[src/rtl/register_bank_sb.sv]
// Parametrised register bank with a dedicated PC, four registered read ports,
// optional write-to-read bypass and a pending-write scoreboard for RAW hazards.
module register_bank_sb #(
  parameter int unsigned    BUS      = 32,
  parameter int unsigned    DIR      = 4,
  parameter int unsigned    PC_IDX   = 2**DIR - 1,
  parameter logic [BUS-1:0] PC_RESET = '0,
  parameter bit             ZERO_REG = 1'b0,
  parameter bit             BYPASS   = 1'b1
) (
  input  logic              clk,
  input  logic              rst,
  input  logic              re,
  input  logic [DIR-1:0]    rs,
  input  logic [DIR-1:0]    rx,
  input  logic [DIR-1:0]    rk,
  input  logic [DIR-1:0]    rd,
  output logic [BUS-1:0]    rs_d,
  output logic [BUS-1:0]    rx_d,
  output logic [BUS-1:0]    rk_d,
  output logic [BUS-1:0]    str_reg,
  input  logic              we,
  input  logic [DIR-1:0]    wa,
  input  logic [BUS-1:0]    wb,
  input  logic              pc_we,
  input  logic [BUS-1:0]    pc_i,
  output logic [BUS-1:0]    pc_o,
  input  logic              issue,
  input  logic [DIR-1:0]    issue_addr,
  output logic              hazard,
  output logic [2**DIR-1:0] pending
);

  localparam int unsigned    NReg   = 2**DIR;
  localparam logic [DIR-1:0] PcAddr = DIR'(PC_IDX);

  logic [BUS-1:0]  regs_q [NReg];
  logic [BUS-1:0]  regs_d [NReg];
  logic [BUS-1:0]  pc_q, pc_d;
  logic [BUS-1:0]  pc_o_q;
  logic [NReg-1:0] pend_q, pend_d;
  logic [BUS-1:0]  rdata_q [4];
  logic [BUS-1:0]  rdata_d [4];
  logic [DIR-1:0]  raddr [4];
  logic            any_pend;

  assign raddr[0] = rs;
  assign raddr[1] = rx;
  assign raddr[2] = rk;
  assign raddr[3] = rd;

  // A pending register stops being a hazard when its producer is being
  // forwarded on this very edge.
  always_comb begin
    any_pend = 1'b0;
    for (int i = 0; i < 4; i++) begin
      any_pend = any_pend |
                 (pend_q[raddr[i]] & ~(BYPASS & we & (wa == raddr[i])));
    end
    hazard = re & any_pend;
  end

  always_comb begin
    for (int i = 0; i < 4; i++) begin
      rdata_d[i] = rdata_q[i];
      if (re && !hazard) begin
        if (raddr[i] == PcAddr) begin
          rdata_d[i] = pc_q;
        end else if (ZERO_REG && raddr[i] == '0) begin
          rdata_d[i] = '0;
        end else if (BYPASS && we && wa == raddr[i]) begin
          rdata_d[i] = wb;
        end else begin
          rdata_d[i] = regs_q[raddr[i]];
        end
      end
    end
  end

  always_comb begin
    regs_d = regs_q;
    if (we && wa != PcAddr && !(ZERO_REG && wa == '0)) begin
      regs_d[wa] = wb;
    end
  end

  // pc_we wins over a general write aimed at the PC slot.
  always_comb begin
    pc_d = pc_q;
    if (pc_we) begin
      pc_d = pc_i;
    end else if (we && wa == PcAddr) begin
      pc_d = wb;
    end
  end

  // Clear first so a same-edge issue to the written address re-arms the bit.
  always_comb begin
    pend_d = pend_q;
    if (we) begin
      pend_d[wa] = 1'b0;
    end
    if (issue && issue_addr != PcAddr && !(ZERO_REG && issue_addr == '0)) begin
      pend_d[issue_addr] = 1'b1;
    end
  end

  always_ff @(posedge clk) begin
    if (rst) begin
      regs_q  <= '{default: '0};
      pc_q    <= PC_RESET;
      pc_o_q  <= PC_RESET;
      pend_q  <= '0;
      rdata_q <= '{default: '0};
    end else begin
      regs_q  <= regs_d;
      pc_q    <= pc_d;
      pc_o_q  <= pc_d;
      pend_q  <= pend_d;
      rdata_q <= rdata_d;
    end
  end

  assign rs_d    = rdata_q[0];
  assign rx_d    = rdata_q[1];
  assign rk_d    = rdata_q[2];
  assign str_reg = rdata_q[3];
  assign pc_o    = pc_o_q;
  assign pending = pend_q;

endmodule

[config.mk]
export PLATFORM = asap7
export DESIGN_NAME = register_bank_sb
export DESIGN_NICKNAME = d
export VERILOG_FILES = /design/src/rtl/register_bank_sb.sv
export SDC_FILE = /design/constraint.sdc
export NUM_CORES = 2
export LEC_CHECK = 0
export BUFFER_PORTS_ARGS = -buffer_cell BUFx2_ASAP7_75t_R
export CAP_MARGIN = 10
export CORE_UTILIZATION = 56
export CORNER = BC
export CTS_BUF_LIST = BUFx2_ASAP7_75t_R BUFx4_ASAP7_75t_R BUFx8_ASAP7_75t_R
export DETAILED_ROUTE_END_ITERATION = 7
export PLACE_DENSITY_LB_ADDON = 0.12
export REMOVE_ABC_BUFFERS = 1
export SKIP_LAST_GASP = 1
export SLEW_MARGIN = 20
export SYNTH_ARGS = -nofsm -noshare
export SYNTH_HDL_FRONTEND = slang
export SYNTH_SLANG_ARGS = --single-unit
[constraint.sdc]
# times in ps, capacitances in fF
create_clock -name clk -period 345 [get_ports clk]
set_clock_uncertainty 20 [all_clocks]
set_input_delay 34.5 -clock clk [delete_from_list [all_inputs] [get_ports clk]]
set_output_delay 34.5 -clock clk [all_outputs]
set_load 1 [all_outputs]
Word-level counts from Yosys, hierarchy flattened
Cells that the tools add are included.

Memory bits (read-only): 0. Memories: 0. Word-level logic and storage cells: 123. Latch bits: 0. RAM bits: 0. Bits in registers: 688.

$lt $le $gt $ge: 14. Multipliers: 0. Equality and inequality tests: 11. Add/sub/neg operators: 0. Mux-type cells: 39. Shifts and indexed selects: 0. Bitwise gates (word level): 24. Divide/modulo/power cells: 0. Reduce and logical (&&, ||, !) cells: 13.

Operator list (number): 2-to-1 mux 32 bit (19); binary-select mux 32 bit (select 4 bit) (4); bitwise mux 512 bit (1); demux 32 bit (select 4 bit) (1); 2-to-1 mux 16 bit (2); less-than comparator 4 x 5 -> 1 bit (second input constant) (6); greater-or-equal comparator 5 bit (second input constant) (5); inverter 4 -> 5 bit (5); equality test 4 bit (second input constant) (5); bitwise AND 16 bit (1); binary-select mux 1 bit (select 4 bit) (4); equality test 4 bit (4); inverter 16 bit (1); bitwise OR 16 bit (1); logical AND 1 bit (11); bitwise AND 1 bit (9); demux 1 bit (select 4 bit) (2); greater-or-equal comparator 4 x 1 -> 1 bit (second input constant) (2); != test 4 bit (second input constant) (2); 2-to-1 mux 1 bit (6); less-than comparator 5 x 1 -> 1 bit (second input constant) (1); inverter 1 bit (4); bitwise OR 1 bit (3); nonzero test 2 bit (1); logical NOT 1 bit (1).

Depth between registers and ports, before layout
Depth after elaboration: 10. Depth in mapped cells: 11. Mapped depth without buffers: 7.

Worst setup path after synthesis
No wires, ideal clock.

Kind: input-to-output. From: input rk[1]. To: output hazard. Data arrival time: 210.8 ps. Stages: 10. Buffers on the path: 4. Setup slack: 79.7 ps. Cells stage by stage: BUFx3 INVx2 BUFx3 OA211x2 OA33x2 AND4x1 NOR2x2 BUFx3 BUFx3 AOI21x1.

Word-level cells in the longest chain between the ends: 7. Elaborated cells on any way between the ends: 9. Classes of those cells: eq/ne (1); mux (2); bitwise (6).

RTL lines: start, declared (RTL line 16) `input logic [DIR-1:0] rk,`; parallel branches: the longest is 3 deep, another holds binary-select mux 1 bit (select 4 bit); bitwise AND 1 bit * (RTL line 58) `(pend_q[raddr[i]] & ~(BYPASS & we & (wa == raddr[i])));`; bitwise OR 1 bit * (2 in series) (RTL line 57) `any_pend = any_pend |`; bitwise AND 1 bit * (RTL line 60) `hazard = re & any_pend;`; end, declared (RTL line 30) `output logic hazard,`.

Every way passes the cells marked *. The select of a mux whose other input is x is not followed.

Final worst setup path
From: register pend_q[7], in the netlist pending[7]. To: register rdata_q, in the netlist str_reg[14].

Word-level cells in the longest chain between the ends: 9. Elaborated cells on any way between the ends: 18. Classes of those cells: mux (8); bitwise (8); reduce/logical (2).

RTL lines: start, declared (RTL line 41) `logic [NReg-1:0] pend_q, pend_d;`; start signal, assigned (RTL line 119) `pend_q <= pend_d;`; binary-select mux 1 bit (select 4 bit) (RTL line 58); 2-to-1 mux 1 bit (not written as such) (RTL line 58); bitwise AND 1 bit (RTL line 58); bitwise OR 1 bit (2 in series) (RTL line 57); bitwise OR 1 bit * (RTL line 57); bitwise AND 1 bit * (RTL line 60); logical NOT 1 bit * (RTL line 66) `if (re && !hazard) begin`; logical AND 1 bit * (RTL line 66); end signal, assigned (RTL line 120) `rdata_q <= rdata_d;`; end, declared (RTL line 42) `logic [BUS-1:0] rdata_q [4];`.

Mark *: on every way between the ends. The rest lies on a longest branch, timed or not. The select of a mux whose other input is x is not followed. A chain may end at the register's enable or synchronous reset.

==> metrics.md <==
| Metric | Value |
|---|---|
| Final Hold Fails | 0 |
| Critical-path top delay cell | DFFHQNx2 |
| Seq/Total Area, Yosys | 25.4% |
| Slew headroom | 25.8% |
| Status | complete, but fails checks |
| Ys Warns | 1 |
| VDD IR-drop max | 0.00455 V |
| Critical R2R Capture | str_reg[14] |
| Worst Path Max Fanout | 33 |
| Vias | 70400 |
| Fin cells | 6922 |
| Die H | 38.7 um |
| Largest net degree at the start of global routing | 94 |
| Period utilisation layout | 100% |
| Clock Sinks | 656 |
| Violated checks | negative setup slack |
| Worst slew pin tran | 237 ps |
| Leading cell type in the layout, fill and taps excluded | OA211x2 |
| Leak | 550 nW |
| Worst skew pair latency | 76 ps |
| Flop2flop setup slack | -2 ps |
| Ant. Diodes | 0 |
| Post-DR vias/cell | 10.2 |
| Synthesized netlist cell count | 6527 |
| Min-delay src | rst |
| Critical Path AT | 393 ps |
| 1st-pass router iterations | 6 |
| RSZ-0062 raised after global routing | no |
| Post-route ant nets | 0 |
| Final setup margin | -1.71 ps |
| Final WL | 28300 um |
| Cell Area, Synth | 755 um2 |
| CTS buffer count | 82 |
| Core area | 0.00134 mm2 |
| CTS tree | built |
| Routability cong. | 0.642 |
| Critical path capture point type | register |
| Tmin final | 347 ps |
| Most flops, register | regs_q |
| CTS Buffer Depth | 3 |
| Worst setup SP type | register |
| Pwr Density | 10200 mW/mm2 |
| Global-route wire length before repair | 38500 um |
| Starting density of the core | 56.5% |
| Final net count | 6615 |
| Initial DRC Count | 2413 |
| Dpl cells | 6512 |
| Full die area | 0.00150 mm2 |
| Worst hold stages | 4 |
| Layout cell share with drive strength beyond 1 | 46.4% |
| Min-Delay Endpoint | rk_d[19] |
| IO Pins | 271 |
| Die width | 38.7 um |
| Hpwl dp | 16800 um |
| Worst Hold Class | in -> reg |
| Synthesized flop and latch total | 656 |
| Worst EP required | 391 ps |
| R2R depth | 12 |
| Critical path's largest stage delay | 47 ps |
| Vias in the first global route | 57000 |
| Clock transition at path regs | 12 ps |
| RR Startpoint | pending[7] |
| Gr ovfl total | 0 |
| Most frequent cells in the layout | 1384 x OA211x2, 1038 x NAND2x1, 648 x DFFHQNx1 |
| Top cell by count, worst path | BUFx3 |
| Area growth, synth to finish | 4.54% |
| Std-Cell Rows | 135 |
| # DRC | 0 |
| Final-report max-slew violation count | 0 |
| Max-cap viol count | 0 |
| Setup TNS | -2.09 ps |
| Root buf cell | BUFx8 |
| Max FFs per register | 480 |
| Critical path class | reg -> reg |
| Htree depth | 3 |
| Syn Area/Cell | 0.116 um2 |
| Avg WL per Cell | 4.08 um |
| Area share of the largest cell type after synthesis | 25.4% |
| # setup viols final | 2 |
| Crit path cell chain | BUFx3 -> NAND2x1 -> OA211x2 -> OR4x1 -> AND4x1 -> NOR2x2 -> BUFx6f -> BUFx3 -> BUFx3 -> BUFx6f -> AO32x1 -> OA21x2 |
| Yosys cell types | 40 |
| Max frequency | 2.88 GHz |
| I/O Buffers | 270 |
| Cell taking the most area after synthesis | DFFHQNx1 |
| GRT Total Usage | 21.6% |
| Leading post-synthesis cells by cell area | DFFHQNx1 25%, OA211x2 21%, NAND2x1 12%, BUFx2 7.8%, AO21x1 6.5% |
[per-stage QoR]
step	power [mW]	utilization (%)	setup slack, ps	hold WS, ps	area, um2
2_1_floorplan	4.59	-	-595	9.76	685
3_3_place_gp	5.28	55.9	19.8	20.4	747
3_5_place_dp	5.28	55.9	16.5	20.1	747
4_1_cts	7.92	59.0	1.17	0.0564	788
5_1_grt	8.13	59.0	1.68	3.50	789
6_report	8.02	59.0	-1.71	8.72	789
[worst max path at each step]
stage | start | endpoint | slack (ps) | cells after the start
after floorplan | rx[2] | rk_d[0] | -595 | 7
after global placement | rs[1] | rs_d[23] | 20 | 9
after detailed placement | rx[2] | str_reg[22] | 17 | 10
after CTS | pending[1] | hazard | 1 | 8
after global routing | pending[7] | str_reg[14] | 2 | 12
final | pending[7] | str_reg[14] | -2 | 12
[layout make-up]
class                   count  area [um2]
repair buffers            816        70.6
flip-flops and latches    656         191
multi-input cells        4489         474
well taps                 338        9.86
fillers                  7292         548
clock buffers             129        20.5
inverters                 476        21.1
clock inverters            18        1.15
[timing repair]
item,CTS,global route
setup buffers,13,4
hold endpoints to repair,598,0
resized for setup,12,0
endpoints found under the setup margin,1,1
hold buffers,247,0
pin swaps,1,1
[synthesized netlist by cell type (all sizes together)]
cell and n:
AO221 55, OAI22 82, AO211 4, OR3 155, AO22 1, NAND2 1048
NAND3 1, AO21 564, OAI21 160, DFFHQN 656, AND3 65, NOR3 2
OA21 320, AO32 35, XNOR2 4, OA33 28, AOI21 31, AO31 31
INV 476, OR4 42, AND2 154, AND5 1, OR2 69, XOR2 10
AOI211 97, OA211 1384, BUF 906, OA22 45, NOR2 32, AND4 69
[cells by family (layout without fill, tap and decap cells)]
| logic type | count (synthesis) | count (layout) | share of synthesized area [%] |
|---|---|---|---|
| compound gates | 2837 | 2837 | 43.2 |
| flops | 656 | 656 | 25.4 |
| simple gates | 1638 | 1638 | 19.2 |
| xor+xnor | 14 | 14 | 0.298 |
| buf+inv | 1382 | 1439 | 11.9 |
[layer usage]
metal	vias to the layer above	wire, um	GRT usage [%]
M7	-	20	0.108
M6	7	92	0.252
M5	78	1080	5.20
M4	1047	5790	10.1
M3	8064	12900	42.1
M2	37800	8400	48.4
M1	23400	-	-
[critical path: cells and delay by family (launching register included)]
kind | cells | cell delay (ps)
AO/OA/AOI/OAI | 3 | 73
buffers and inverters | 5 | 92
flip-flops | 1 | 47
AND/OR/NAND/NOR | 4 | 63
[where the power goes]
part           internal [mW]  switching [mW]  leakage (nW)  total [mW]
registers               3.04           0.111           108        3.15
logic                   1.01            1.18           424        2.20
clock network           1.51            1.17          18.2        2.68
Note: power is estimated with default switching activity, not from simulation.
